This run uses the ASAP7 PDK with modified .lib files. The gates' delay, capacitance and power values were changed, so the results differ from those of the original ASAP7. The other PDK files (.lef, .gds, wire RC) are unchanged.

[src/rtl/fpu_seq_ctrl.sv]
// Issue/sequencing controller for the RV32F execute stage: dispatches one FP op
// to the single-cycle, pipelined or iterative unit and returns a registered writeback.
module fpu_seq_ctrl #(
    parameter int PIPE_LAT     = 3,
    parameter int ITER_TIMEOUT = 64
) (
    input  logic        i_clk,
    input  logic        i_rst_n,
    input  logic        i_issue_valid,
    output logic        o_issue_ready,
    input  logic [1:0]  i_op_class,
    input  logic [4:0]  i_rd,
    input  logic        i_flush,
    input  logic [31:0] i_sc_result,
    input  logic [4:0]  i_sc_flags,
    output logic        o_pipe_start,
    input  logic [31:0] i_pipe_result,
    input  logic [4:0]  i_pipe_flags,
    output logic        o_iter_start,
    output logic        o_iter_kill,
    input  logic        i_iter_done,
    input  logic [31:0] i_iter_result,
    input  logic [4:0]  i_iter_flags,
    output logic        o_wb_valid,
    output logic [4:0]  o_wb_rd,
    output logic [31:0] o_wb_data,
    output logic [4:0]  o_wb_flags,
    input  logic        i_fflags_clr,
    output logic [4:0]  o_fflags,
    output logic        o_busy
);

    localparam logic [3:0]  PIPE_LAT_L     = 4'(PIPE_LAT);
    localparam logic [7:0]  ITER_TIMEOUT_L = 8'(ITER_TIMEOUT);
    localparam logic [31:0] CANONICAL_NAN  = 32'h7FC0_0000;
    localparam logic [4:0]  FLAG_NV        = 5'b10000;

    typedef enum logic [1:0] {IDLE, PIPE_WAIT, ITER_WAIT} state_t;

    state_t      state, state_nxt;
    logic [3:0]  pipe_cnt, pipe_cnt_nxt;
    logic [7:0]  wd_cnt, wd_cnt_nxt;
    logic [4:0]  rd_q, rd_nxt;
    logic        accept;
    logic        wb_load;
    logic        wb_pend_q;
    logic [4:0]  wb_rd_nxt;
    logic [31:0] wb_data_nxt;
    logic [4:0]  wb_flags_nxt;

    always_comb begin
        state_nxt     = state;
        pipe_cnt_nxt  = pipe_cnt;
        wd_cnt_nxt    = wd_cnt;
        rd_nxt        = rd_q;
        wb_load       = 1'b0;
        wb_rd_nxt     = rd_q;
        wb_data_nxt   = '0;
        wb_flags_nxt  = '0;
        o_pipe_start  = 1'b0;
        o_iter_start  = 1'b0;
        o_iter_kill   = 1'b0;
        o_issue_ready = (state == IDLE) && !i_flush;
        accept        = i_issue_valid && o_issue_ready;

        case (state)
            IDLE: begin
                if (accept) begin
                    case (i_op_class)
                        2'b00: begin
                            wb_load      = 1'b1;
                            wb_rd_nxt    = i_rd;
                            wb_data_nxt  = i_sc_result;
                            wb_flags_nxt = i_sc_flags;
                        end
                        2'b01: begin
                            o_pipe_start = 1'b1;
                            rd_nxt       = i_rd;
                            pipe_cnt_nxt = PIPE_LAT_L;
                            state_nxt    = PIPE_WAIT;
                        end
                        2'b10: begin
                            o_iter_start = 1'b1;
                            rd_nxt       = i_rd;
                            wd_cnt_nxt   = ITER_TIMEOUT_L;
                            state_nxt    = ITER_WAIT;
                        end
                        default: begin
                            wb_load      = 1'b1;
                            wb_rd_nxt    = i_rd;
                            wb_flags_nxt = FLAG_NV;
                        end
                    endcase
                end
            end
            PIPE_WAIT: begin
                if (i_flush) begin
                    state_nxt = IDLE;
                end else if (pipe_cnt == 4'd1) begin
                    wb_load      = 1'b1;
                    wb_data_nxt  = i_pipe_result;
                    wb_flags_nxt = i_pipe_flags;
                    pipe_cnt_nxt = '0;
                    state_nxt    = IDLE;
                end else begin
                    pipe_cnt_nxt = pipe_cnt - 4'd1;
                end
            end
            ITER_WAIT: begin
                // A flush beats a same-cycle done; a done beats a same-cycle watchdog expiry.
                if (i_flush) begin
                    o_iter_kill = 1'b1;
                    state_nxt   = IDLE;
                end else if (i_iter_done) begin
                    wb_load      = 1'b1;
                    wb_data_nxt  = i_iter_result;
                    wb_flags_nxt = i_iter_flags;
                    state_nxt    = IDLE;
                end else if (wd_cnt == 8'd1) begin
                    o_iter_kill  = 1'b1;
                    wb_load      = 1'b1;
                    wb_data_nxt  = CANONICAL_NAN;
                    wb_flags_nxt = FLAG_NV;
                    wd_cnt_nxt   = '0;
                    state_nxt    = IDLE;
                end else begin
                    wd_cnt_nxt = wd_cnt - 8'd1;
                end
            end
            default: state_nxt = IDLE;
        endcase
    end

    always_ff @(posedge i_clk or negedge i_rst_n) begin
        if (!i_rst_n) begin
            state     <= IDLE;
            pipe_cnt  <= '0;
            wd_cnt    <= '0;
            rd_q      <= '0;
            wb_pend_q <= 1'b0;
            o_wb_rd   <= '0;
            o_wb_data <= '0;
            o_wb_flags <= '0;
            o_fflags  <= '0;
        end else begin
            state     <= state_nxt;
            pipe_cnt  <= pipe_cnt_nxt;
            wd_cnt    <= wd_cnt_nxt;
            rd_q      <= rd_nxt;
            wb_pend_q <= wb_load;
            if (wb_load) begin
                o_wb_rd    <= wb_rd_nxt;
                o_wb_data  <= wb_data_nxt;
                o_wb_flags <= wb_flags_nxt;
            end
            o_fflags <= (i_fflags_clr ? 5'b0 : o_fflags) | (o_wb_valid ? o_wb_flags : 5'b0);
        end
    end

    // A flush arriving while the writeback is presented still squashes it.
    assign o_wb_valid = wb_pend_q && !i_flush;
    assign o_busy     = (state != IDLE);

endmodule

[config.mk]
export PLATFORM = asap7
export DESIGN_NAME = fpu_seq_ctrl
export DESIGN_NICKNAME = d
export VERILOG_FILES = /design/src/rtl/fpu_seq_ctrl.sv
export SDC_FILE = /design/constraint.sdc
export NUM_CORES = 1
export LEC_CHECK = 0
export BC_NLDM_LIB_FILES = /design/modified/asap7sc7p5t_AO_RVT_FF_nldm_211120.lib /design/modified/asap7sc7p5t_INVBUF_RVT_FF_nldm_220122.lib /design/modified/asap7sc7p5t_OA_RVT_FF_nldm_211120.lib /design/modified/asap7sc7p5t_SIMPLE_RVT_FF_nldm_211120.lib /design/modified/asap7sc7p5t_SEQ_RVT_FF_nldm_220123.lib
export BUFFER_PORTS_ARGS = -buffer_cell BUFx2_ASAP7_75t_R
export CAP_MARGIN = 5
export CORE_AREA = 1 1 14.5 16
export CORNER = BC
export CTS_CLUSTER_DIAMETER = 40
export CTS_CLUSTER_SIZE = 20
export DETAILED_ROUTE_END_ITERATION = 8
export DIE_AREA = 0 0 15.5 17
export HOLD_SLACK_MARGIN = 6.0
export PLACE_DENSITY = 0.63
export SLEW_MARGIN = 20
export SYNTH_ARGS = -nofsm -noshare
export SYNTH_HDL_FRONTEND = slang
export SYNTH_SLANG_ARGS = --single-unit
[constraint.sdc]
# times in ps, capacitances in fF
create_clock -name i_clk -period 410 [get_ports i_clk]
set_input_delay 61.5 -clock i_clk [delete_from_list [all_inputs] [get_ports i_clk]]
set_output_delay 61.5 -clock i_clk [all_outputs]
set_load 0.5 [all_outputs]
[asap7_excerpts/config.mk]
# Some lines of asap7/config.mk
# A value set with ?= is a default, which the design's own settings replace.
export DONT_USE_CELLS          = *x1p*_ASAP7* *xp*_ASAP7*
export DONT_USE_CELLS          += SDF* ICG*
export IO_PLACER_H             ?= M4
export IO_PLACER_V             ?= M5
export PLACE_DENSITY ?= 0.60
export MIN_ROUTING_LAYER       ?= M2
export MIN_CLK_ROUTING_LAYER   ?= M4
export MAX_ROUTING_LAYER       ?= M7
[asap7_excerpts/tech.lef]
# Some lines of asap7/lef/asap7_tech_1x_201209.lef
LAYER M2
  TYPE ROUTING ;
  DIRECTION HORIZONTAL ;
  WIDTH 0.018 ;
  PITCH 0.045 0.036 ;
END M2
LAYER M3
  TYPE ROUTING ;
  DIRECTION VERTICAL ;
  PITCH 0.036 ;
  WIDTH 0.018 ;
END M3
LAYER M4
  TYPE ROUTING ;
  DIRECTION HORIZONTAL ;
  PITCH 0.048 ;
  WIDTH 0.024 ;
END M4
LAYER M5
  TYPE ROUTING ;
  DIRECTION VERTICAL ;
  PITCH 0.048 ;
  WIDTH 0.024 ;
END M5
LAYER M6
  TYPE ROUTING ;
  DIRECTION HORIZONTAL ;
  PITCH 0.064 ;
  WIDTH 0.032 ;
END M6
LAYER M7
  TYPE ROUTING ;
  DIRECTION VERTICAL ;
  PITCH 0.064 ;
  WIDTH 0.032 ;
  TYPE ROUTING ;
  DIRECTION VERTICAL ;
END M7
# Some lines of asap7/lef/asap7sc7p5t_28_R_1x_220121a.lef
SITE asap7sc7p5t
  CLASS CORE ;
  SIZE 0.054 BY 0.270 ;
END asap7sc7p5t
[asap7_excerpts/setRC.tcl]
# Some lines of asap7/setRC.tcl
# kohm/um and fF/um, for estimates until the routed wires are extracted.
set_layer_rc -layer M2 -resistance 4.62311E-02 -capacitance 1.84542E-01
set_layer_rc -layer M3 -resistance 3.63251E-02 -capacitance 1.53955E-01
set_layer_rc -layer M4 -resistance 2.03083E-02 -capacitance 1.89434E-01
set_layer_rc -layer M5 -resistance 1.93005E-02 -capacitance 1.71593E-01
set_layer_rc -layer M6 -resistance 1.18619E-02 -capacitance 1.76146E-01
set_layer_rc -layer M7 -resistance 1.25311E-02 -capacitance 1.47030E-01
set_wire_rc -signal -resistance 3.23151E-02 -capacitance 1.73323E-01
set_wire_rc -clock -resistance 5.13971E-02 -capacitance 1.44549E-01
[asap7_excerpts/modified/cells.lib]
/* modified .lib: these are not the original PDK's values */
/* An excerpt, not the whole library; the values are the modified ones that the flow read. Cells:
   for some kinds of gate, the type with the most instances after synthesis. It also covers part of
   the worst setup path after synthesis. Delay tables are given for some arcs of that path, cut to
   the rows and columns near its slews and loads. The other tables are samples, cut to their first
   index points. Units and nominal conditions, the same in each file, are given once. Everything
   else is left out. */
/* /design/modified/asap7sc7p5t_AO_RVT_FF_nldm_211120.lib (modified) */
library (asap7sc7p5t_AO_RVT_FF_nldm_211120) {
  delay_model : table_lookup;
  capacitive_load_unit (1,ff);
  leakage_power_unit : "1pW";
  time_unit : "1ps";
  voltage_unit : "1V";
  nom_voltage : 0.77;
  lu_table_template (delay_template_7x7_x1) {
    variable_1 : input_net_transition;
    variable_2 : total_output_net_capacitance;
  }
  cell (AO21x1_ASAP7_75t_R) {
    area : 0.08748;
    leakage_power () {
      value : 109.9;
    }
    pin (Y) {
      direction : output;
      function : "(A1 * A2) + (B)";
      max_capacitance : 46.08;
      timing () {
        related_pin : "A1";
        timing_sense : positive_unate;
        timing_type : combinational;
        cell_rise (delay_template_7x7_x1) {
          index_1 ("5, 10");
          index_2 ("0.72, 1.44");
          values ( \
            "10.8288, 12.8265", \
            "11.5999, 13.6008" \
          );
        }
      }
    }
    pin (A1) {
      direction : input;
      capacitance : 0.582808;
    }
    pin (A2) {
      direction : input;
      capacitance : 0.596123;
    }
    pin (B) {
      direction : input;
      capacitance : 0.596395;
    }
  }
}
/* /design/modified/asap7sc7p5t_INVBUF_RVT_FF_nldm_220122.lib (modified) */
library (asap7sc7p5t_INVBUF_RVT_FF_nldm_211120) {
  lu_table_template (delay_template_7x7_x1) {
    variable_1 : input_net_transition;
    variable_2 : total_output_net_capacitance;
  }
  cell (BUFx2_ASAP7_75t_R) {
    area : 0.0729;
    leakage_power () {
      value : 96.5462;
    }
    pin (Y) {
      direction : output;
      function : "A";
      max_capacitance : 92.16;
      timing () {
        related_pin : "A";
        timing_sense : positive_unate;
        timing_type : combinational;
        cell_rise (delay_template_7x7_x1) {
          index_1 ("10, 20, 40");
          index_2 ("2.88, 5.76, 11.52");
          values ( \
            "14.5133, 18.0834, 24.8334", \
            "16.8782, 20.4393, 27.1883", \
            "20.1701, 23.7429, 30.5563" \
          );
        }
      }
    }
    pin (A) {
      direction : input;
      capacitance : 0.802088;
    }
  }
  cell (INVx1_ASAP7_75t_R) {
    area : 0.04374;
    leakage_power () {
      value : 36.5301;
    }
    pin (Y) {
      direction : output;
      function : "!A";
      max_capacitance : 46.08;
      timing () {
        related_pin : "A";
        timing_sense : negative_unate;
        timing_type : combinational;
        cell_rise (delay_template_7x7_x1) {
          index_1 ("5, 10");
          index_2 ("0.72, 1.44");
          values ( \
            "3.03736, 4.19227", \
            "3.90171, 5.17572" \
          );
        }
      }
    }
    pin (A) {
      direction : input;
      capacitance : 0.909342;
    }
  }
}
/* /design/modified/asap7sc7p5t_OA_RVT_FF_nldm_211120.lib (modified) */
library (asap7sc7p5t_OA_RVT_FF_nldm_211120) {
  lu_table_template (delay_template_7x7_x1) {
    variable_1 : input_net_transition;
    variable_2 : total_output_net_capacitance;
  }
  power_lut_template (power_template_7x7_x1) {
    variable_1 : input_transition_time;
    variable_2 : total_output_net_capacitance;
  }
  cell (OA21x2_ASAP7_75t_R) {
    area : 0.10206;
    leakage_power () {
      value : 118.393;
    }
    pin (Y) {
      direction : output;
      function : "(A1 * B) + (A2 * B)";
      max_capacitance : 92.16;
      timing () {
        related_pin : "A1";
        timing_sense : positive_unate;
        timing_type : combinational;
        cell_rise (delay_template_7x7_x1) {
          index_1 ("5, 10");
          index_2 ("1.44, 2.88, 5.76");
          values ( \
            "15.1489, 17.6, 21.7984", \
            "16.5644, 19.0161, 23.2113" \
          );
        }
      }
      internal_power () {
        related_pin : "B";
        when : "(!A1 * A2)";
        rise_power (power_template_7x7_x1) {
          index_1 ("5, 10");
          index_2 ("1.44, 2.88, 5.76");
          values ( \
            "0.316173, 0.330805, 0.34711", \
            "0.307582, 0.321242, 0.338414" \
          );
        }
      }
    }
    pin (A1) {
      direction : input;
      capacitance : 0.581256;
    }
    pin (A2) {
      direction : input;
      capacitance : 0.609581;
    }
    pin (B) {
      direction : input;
      capacitance : 0.598142;
    }
  }
}
/* /design/modified/asap7sc7p5t_SIMPLE_RVT_FF_nldm_211120.lib (modified) */
library (asap7sc7p5t_SIMPLE_RVT_FF_nldm_250407) {
  lu_table_template (delay_template_7x7) {
    variable_1 : input_net_transition;
    variable_2 : total_output_net_capacitance;
  }
  power_lut_template (power_template_7x7) {
    variable_1 : input_transition_time;
    variable_2 : total_output_net_capacitance;
  }
  cell (AND2x2_ASAP7_75t_R) {
    area : 0.08748;
    cell_leakage_power : 112.409;
    leakage_power () {
      value : 112.409;
    }
    pin (Y) {
      direction : output;
      function : "(A * B)";
      max_capacitance : 92.16;
      timing () {
        related_pin : "A";
        timing_sense : positive_unate;
        timing_type : combinational;
        cell_rise (delay_template_7x7) {
          index_1 ("5, 10");
          index_2 ("1.44, 2.88, 5.76");
          values ( \
            "13.6336, 15.9681, 19.9951", \
            "14.5436, 16.8759, 20.8976" \
          );
        }
      }
    }
    pin (A) {
      direction : input;
      capacitance : 0.52594;
    }
    pin (B) {
      direction : input;
      capacitance : 0.53662;
    }
  }
  cell (AND5x1_ASAP7_75t_R) {
    area : 0.11664;
    pin (Y) {
      direction : output;
      function : "(A * B * C * D * E)";
      max_capacitance : 368.64;
      timing () {
        related_pin : "E";
        timing_sense : positive_unate;
        timing_type : combinational;
        cell_rise (delay_template_7x7) {
          index_1 ("5, 10, 20, 40");
          index_2 ("5.76, 11.52");
          values ( \
            "40.2298, 55.0289", \
            "40.8244, 55.6222", \
            "41.7656, 56.5627", \
            "43.1604, 58.0079" \
          );
        }
      }
    }
    pin (A) {
      direction : input;
      capacitance : 0.526176;
    }
    pin (B) {
      direction : input;
      capacitance : 0.484566;
    }
    pin (C) {
      direction : input;
      capacitance : 0.483252;
    }
    pin (D) {
      direction : input;
      capacitance : 0.482953;
    }
    pin (E) {
      direction : input;
      capacitance : 0.521177;
    }
  }
  cell (NAND2x1_ASAP7_75t_R) {
    area : 0.08748;
    cell_leakage_power : 69.3717;
    leakage_power () {
      value : 69.3717;
    }
    pin (Y) {
      direction : output;
      function : "(!A) + (!B)";
      max_capacitance : 46.08;
      timing () {
        related_pin : "A";
        timing_sense : negative_unate;
        timing_type : combinational;
        cell_rise (delay_template_7x7) {
          index_1 ("5, 10");
          index_2 ("0.72, 1.44");
          values ( \
            "5.58356, 7.02518", \
            "6.76367, 8.2139" \
          );
        }
      }
    }
    pin (A) {
      direction : input;
      capacitance : 1.49978;
    }
    pin (B) {
      direction : input;
      capacitance : 1.50196;
    }
  }
  cell (NOR2x1_ASAP7_75t_R) {
    area : 0.08748;
    cell_leakage_power : 70.6443;
    leakage_power () {
      value : 70.6443;
    }
    pin (Y) {
      direction : output;
      function : "(!A * !B)";
      max_capacitance : 46.08;
      timing () {
        related_pin : "A";
        timing_sense : negative_unate;
        timing_type : combinational;
        cell_rise (delay_template_7x7) {
          index_1 ("5, 10");
          index_2 ("0.72, 1.44");
          values ( \
            "5.56019, 7.10824", \
            "6.55892, 8.15638" \
          );
        }
      }
    }
    pin (A) {
      direction : input;
      capacitance : 1.26375;
    }
    pin (B) {
      direction : input;
      capacitance : 1.28086;
    }
  }
  cell (OR3x1_ASAP7_75t_R) {
    area : 0.08748;
    cell_leakage_power : 105.57;
    leakage_power () {
      value : 105.57;
    }
    pin (Y) {
      direction : output;
      function : "(A) + (B) + (C)";
      max_capacitance : 46.08;
      timing () {
        related_pin : "A";
        timing_sense : positive_unate;
        timing_type : combinational;
        cell_rise (delay_template_7x7) {
          index_1 ("5, 10");
          index_2 ("0.72, 1.44");
          values ( \
            "8.38785, 10.1355", \
            "9.56945, 11.3193" \
          );
        }
      }
      internal_power () {
        related_pin : "C";
        rise_power (power_template_7x7) {
          index_1 ("5, 10");
          index_2 ("0.72, 1.44, 2.88");
          values ( \
            "0.353524, 0.365093, 0.374588", \
            "0.344723, 0.353922, 0.364819" \
          );
        }
      }
    }
    pin (A) {
      direction : input;
      capacitance : 0.68638;
    }
    pin (B) {
      direction : input;
      capacitance : 0.643846;
    }
    pin (C) {
      direction : input;
      capacitance : 0.678581;
    }
  }
  cell (TIEHIx1_ASAP7_75t_R) {
    area : 0.04374;
    cell_leakage_power : 1.17619;
    leakage_power () {
      value : 1.17619;
    }
    pin (H) {
      direction : output;
      function : "1";
    }
  }
  cell (XOR2x2_ASAP7_75t_R) {
    area : 0.16038;
    cell_leakage_power : 137.216;
    leakage_power () {
      value : 137.216;
    }
    pin (Y) {
      direction : output;
      function : "(A * !B) + (!A * B)";
      max_capacitance : 92.16;
      timing () {
        related_pin : "A";
        timing_sense : non_unate;
        timing_type : combinational;
        cell_rise (delay_template_7x7) {
          index_1 ("5, 10, 20");
          index_2 ("1.44, 2.88");
          values ( \
            "13.6131, 15.1367", \
            "14.4778, 16.0038", \
            "15.9817, 17.509" \
          );
        }
      }
    }
    pin (A) {
      direction : input;
      capacitance : 0.91616;
    }
    pin (B) {
      direction : input;
      capacitance : 0.995201;
    }
  }
}
/* /design/modified/asap7sc7p5t_SEQ_RVT_FF_nldm_220123.lib (modified) */
library (asap7sc7p5t_SEQ_RVT_FF_nldm_220123) {
  lu_table_template (delay_template_7x7) {
    variable_1 : input_net_transition;
    variable_2 : total_output_net_capacitance;
  }
  power_lut_template (passive_power_template_7x1) {
    variable_1 : input_transition_time;
  }
  cell (DFFASRHQNx1_ASAP7_75t_R) {
    area : 0.37908;
    leakage_power () {
      value : 293.633;
    }
    pin (QN) {
      direction : output;
      function : "IQN";
      max_capacitance : 46.08;
      timing () {
        related_pin : "CLK";
        timing_sense : non_unate;
        timing_type : rising_edge;
        cell_rise (delay_template_7x7) {
          index_1 ("5, 10");
          index_2 ("0.72, 1.44, 2.88");
          values ( \
            "29.1857, 31.9759, 36.5813", \
            "30.3826, 33.1808, 37.7884" \
          );
        }
      }
    }
    pin (CLK) {
      direction : input;
      capacitance : 0.4629;
      internal_power () {
        when : "(!D * !RESETN * !SETN * !QN)";
        rise_power (passive_power_template_7x1) {
          index_1 ("5, 10, 20");
          values ( \
            "0.41478, 0.408778, 0.402965" \
          );
        }
      }
    }
    pin (D) {
      direction : input;
      capacitance : 0.573555;
    }
    pin (RESETN) {
      direction : input;
      capacitance : 0.738676;
    }
    pin (SETN) {
      direction : input;
      capacitance : 1.0713;
    }
    ff (IQN,IQNN) {
      clear : "!SETN";
      clocked_on : "CLK";
      next_state : "!D";
      preset : "!RESETN";
    }
  }
}
# results with the modified .lib
== Word-level counts from Yosys, hierarchy flattened ==
Index checks and enable logic that the tools add are counted.
Operators by class
  multiplexer cells: 57
  eq/ne operators: 15
  add/sub/neg operators: 2
  reduce and logical (&&, ||, !) cells: 14
  bitwise gates (word level): 1
Operators with widths (count)
  $mux 32: 6
  $pmux 32 s3: 1
  $mux 5: 11
  $mux 8: 5
  $mux 31: 1
  $mux 1: 16
  $mux 4: 4
  $pmux 8 s2: 1
  $pmux 5 s3: 1
  $mux 2: 6
  $pmux 5 s2: 1
  $eq 8x1->1 const B: 1
  $ne 2x2->1 const B: 4
  $pmux 4 s2: 1
  $reduce_and 4->1: 2
  $sub 8x1->8 const B: 1
  $pmux 2 s3: 1
  $reduce_bool 2->1: 3
  $or 5x5->5: 1
  $reduce_and 5->1: 1
  $eq 2x1->1 const B: 2
  $eq 2x2->1 const B: 2
  $eq 4x1->1 const B: 1
  $logic_not 2->1: 2
  11 further kinds: 14
Word-level totals
  output and inout port bits: 53
  logic and storage cells: 98
  register bits: 67
  input bits: 124

== Logic depth before layout (Yosys ltp) ==
  word-level depth: 5
  mapped depth: 8
  mapped depth without buffers: 5

== Worst setup path before layout ==
OpenSTA, ideal clock, no wires.
  path type: input-to-output
  from: input i_issue_valid
  to: output o_iter_start
  required time: 348.5 ps
  arrival: 139.7 ps
  cell stages on the path: 3
  path buffers: 1
  path slack: 208.8 ps
  cells stage by stage: AND2x2 > AND5x1 > BUFx2
Between the ends
  longest elaborated chain between the ends: 3
RTL lines
  start: declaration: line 9  | input logic i_issue_valid,
  $logic_and 1x1->1: line 64  | accept = i_issue_valid && o_issue_ready;
  $mux 1: line 68  | if (accept) begin
  $mux 1: line 66  | case (state)
  end: declaration: line 19  | output logic o_iter_start,
No other way between the ends.

== Worst setup path after layout ==
  from: register state[0]
  to: register o_wb_data[30]
Between the ends
  longest elaborated chain between the ends: 5
  elaborated cells between the ends (all ways): 9
  those cells by class: eq/ne (2); mux (4); reduce/logical (3)
RTL lines
  start: declaration: line 40  | state_t state, state_nxt;
  start signal: assignment: line 146  | state <= state_nxt;
  $logic_not 2->1: line 63, 66
  $logic_and 1x1->1: line 63  | o_issue_ready = (state == IDLE) && !i_flush;
  $logic_and 1x1->1: line 64
  $mux 32 or $mux 1 (tied branches): line 68
  $pmux 32 s3 or $pmux 1 s3 (tied branches): line 66
  end signal: assignment: line 153  | o_wb_data <= wb_data_nxt;
  end: declaration: line 26  | output logic [31:0] o_wb_data,
Parallel ways exist; a longest one is shown, timed or not.
A chain may end at the register's enable or synchronous reset.

== The excerpt's cells in the synthesized netlist ==
Instances and area
  DFFASRHQNx1: count 67, area 25.398 um2
  INVx1: count 62, area 2.712 um2
  OA21x2: count 37, area 3.776 um2
  OR3x1: count 34, area 2.974 um2
  AO21x1: count 28, area 2.449 um2
  BUFx2: count 21, area 1.531 um2
  AND2x2: count 16, area 1.400 um2
  NOR2x1: count 16, area 1.400 um2
  XOR2x2: count 8, area 1.283 um2
  NAND2x1: count 6, area 0.525 um2
  AND5x1: count 3, area 0.350 um2
  TIEHIx1: count 1, area 0.044 um2
  other types (19): count 78, area 11.125 um2
  all cells: count 377, area 54.967 um2

== Cell delays on the worst setup path before layout ==
OpenSTA, ideal clock, no wires.
Launch
  path type: input-to-output
  arrival at the input port: 61.5 ps
Arcs
  AND2x2: pins A->Y, transitions rise->rise, slew at the input 0.0 ps, output load 2.20 fF, cell delay 14.0 ps, output arrival 75.5 ps
  AND5x1: pins E->Y, transitions rise->rise, slew at the input 10.6 ps, output load 4.11 fF, cell delay 36.6 ps, output arrival 112.1 ps
  BUFx2: pins A->Y, transitions rise->rise, slew at the input 29.4 ps, output load 10.57 fF, cell delay 27.6 ps, output arrival 139.7 ps
At the end point
  arrival: 139.7 ps
  required time: 348.5 ps
  path slack: 208.8 ps

# results with the modified .lib
==> qor.yml <==
status:
  outcome: "completed"
global_route:
  track_usage_pct: 6.97
  grt_max_degree: 68
  grt_pass1_vias: 4737
  grt_overflow: 0
  grt_pass1_wl_um: 2320
sta:
  setup_ws_ps: 130
  hold_violations: 0
  timing.hold.ws_ps: 29.2
  rsz0062_at_grt: "no"
  fmax_mhz: 3570
  tightest_slew_ps: 189
  setup_viol: 0
  tns_ps: 0
  drv_slew: 0
  fin_crit_ps: 280
  finalCritPeriodShare_pct: 68.3
  slew_headroom_pct: 41.0
  fin_skew_ps: 3.29
critical_path:
  worst_setup_path_end_kind: "flip-flop"
  critPathArrivalTime_ps: 310
  cp_max_fo: 43
  path_cells: "AND2x2 -> AND4x1 -> AO21x1 -> BUFx3 -> NOR2x2 -> OA31x2"
  critPathKind: "reg -> reg"
  crit_slowest_cell: "NOR2x2"
  reg2reg_slack_ps: 130
  max_stage_delay_ps: 52
  cp-start-kind: "flip-flop"
  cp.required_ps: 441
finish:
  layout.nets: 726
  fin_cells: 717
  n_antenna_cell: 0
  area_delta_synth_final_pct: 33.2
  drive_gt1_share_pct: 47.8
  fin_util_pct: 36.7
  final_area_um2: 73.2
synth:
  synth_cells: 377
  yosysSeqAreaShare_pct: 46.2
  ys_warn_count: 1
  yosysTopAreaCell: "DFFASRHQNx1"
  ys_types: 31
  ys_ff_latch: 67
  yosysTopAreaCellShare_pct: 46.2
  synth.avg_cell_area_um2: 0.146
  yosys-top-cells-area: "DFFASRHQNx1, AO222x2, OA21x2, OR3x1, INVx1"
  syn-cell-area_um2: 55.0
die:
  fp.coreArea_um2: 200
  start_util_pct: 27.5
  io_pins: 177
  die_h_um: 17
  row_count: 55
  dieArea_um2: 264
  die_w_um: 15.5
cts:
  cts_max_level: 3
  postCtsSetupBuffers: 0
  clock_latency_ps: 43
  root_buffer: "BUFx4"
  cts_buffer_depth: 2
  clkSinkCount: 67
  cts_tree: "done"
  cts_buffers: 9
  postCtsResizedCells: 0
  path_clk_slew_ps: 15
  postCtsHoldBufs: 0
placement:
  placed_area_um2: 71.5
  place_ws_ps: 131
  dp.cells: 701
  gp_congestion: 0.552
  portBuffers: 176
  dp_hpwl_um: 1140
pwr:
  peakVddDrop_mv: 2.92
  power.total_mw: 1.10
  power.leakage_nw: 48.6
  power_density_mw_per_mm2: 15100
routing:
  viasPerCell: 6.59
  drt-total-wl_um: 1520
  first_pass_iters: 4
  routedWlPerCell_um: 2.13
  drt_iter0_drc: 151
  drc_errors: 0
  ant_nets: 0
  vias: 4727
run:
  cap_violations: 0
min_path:
  hold_class: "reg -> reg"
[power breakdown]
part / total [mW] / internal (mW) / switching [mW]
clock: 0.263 / 0.174 / 0.0887
sequential: 0.431 / 0.384 / 0.0474
combinational: 0.409 / 0.276 / 0.133
total: 1.10 / 0.834 / 0.269
[synth_stat cells (all sizes together)]
| library cell | n |
|---|---|
| DFFASRHQN | 67 |
| BUF | 29 |
| XNOR2 | 2 |
| NAND2 | 6 |
| OA21 | 37 |
| TIEHI | 1 |
| NOR2 | 17 |
| OR3 | 34 |
| AOI22 | 1 |
| XOR2 | 8 |
| NOR3 | 1 |
| AOI21 | 1 |
| AND5 | 4 |
| AND4 | 7 |
| OAI22 | 5 |
| INV | 62 |
| OR2 | 2 |
| AO221 | 1 |
| AO31 | 1 |
| AO222 | 27 |
| OA31 | 1 |
| AO21 | 28 |
| AND2 | 16 |
| AND3 | 7 |
| AO32 | 8 |
| OR5 | 2 |
| OA211 | 2 |
[cells by family (layout without fill, tap and decap cells)]
family | after synthesis | after routing | share of synthesized area (%)
AO/OA/AOI/OAI | 112 | 112 | 24.9
AND/OR/NAND/NOR | 96 | 96 | 16.3
buffers and inverters | 91 | 255 | 9.52
flip-flops | 67 | 67 | 46.2
XOR/XNOR | 10 | 10 | 2.92
other | 1 | 67 | 0.0796
[sequential cells by signal (all words and copies together), names as in the netlist]
| register | count |
|---|---|
| wd_cnt | 8 |
| state | 2 |
| o_wb_flags | 5 |
| wb_pend_q | 1 |
| rd_q | 5 |
| pipe_cnt | 4 |
| o_wb_rd | 5 |
| o_fflags | 5 |
| o_wb_data | 32 |
[worst max-delay path, delay by kind of cell, from the launching register on]
kind / cells / cell delay (ps)
AOI/OAI and AO/OA: 2 / 59
buffers and inverters: 1 / 22
DFF: 1 / 51
and+or+nand+nor: 3 / 112
[final cells by class]
class | count | area, um^2
Clock buffer | 14 | 1.66
Tap cell | 110 | 3.21
Inverter | 62 | 2.71
Sequential cell | 67 | 25.4
Timing Repair Buffer | 177 | 12.9
Fill cell | 997 | 126
Multi-Input combinational cell | 218 | 24.3
Clock inverter | 2 | 0.117
Tie cell | 67 | 2.93
[cell usage in the layout (no fill, tap or decap), types with 9 or more instances in the layout]
master / count
OA21x2: 37
DFFASRHQNx1: 67
TIEHIx1: 67
OR3x1: 34
INVx1: 63
BUFx2: 177
AND2x2: 16
NOR2x1: 16
AO222x2: 27
AO21x1: 28
BUFx4: 9
[path summary, 6_finish.rpt]
path | from | endpoint | cells after the start
setup reg to reg | state[0] | o_wb_data[30] | 6
hold reg to reg | o_wb_flags[2] | o_fflags[2] | 1
hold / removal | o_wb_flags[2] | o_fflags[2] | 1
min in group asynchronous | i_rst_n | o_wb_data[5] | 1
max in group asynchronous | i_rst_n | state[1] | 1
setup / recovery | state[0] | o_wb_data[30] | 6
[routing by layer]
layer	global-route usage (%)	up-vias	share of wire, %	routed length, um
M1	-	1720	-	-
M2	15.1	2532	37	560
M3	13.7	351	47	709
M4	1.76	124	8.5	129
M5	3.69	0	8.1	124
M6	0	0	0	0
M7	0	-	0	0
No activity file was read; power rests on OpenSTA's default activity.
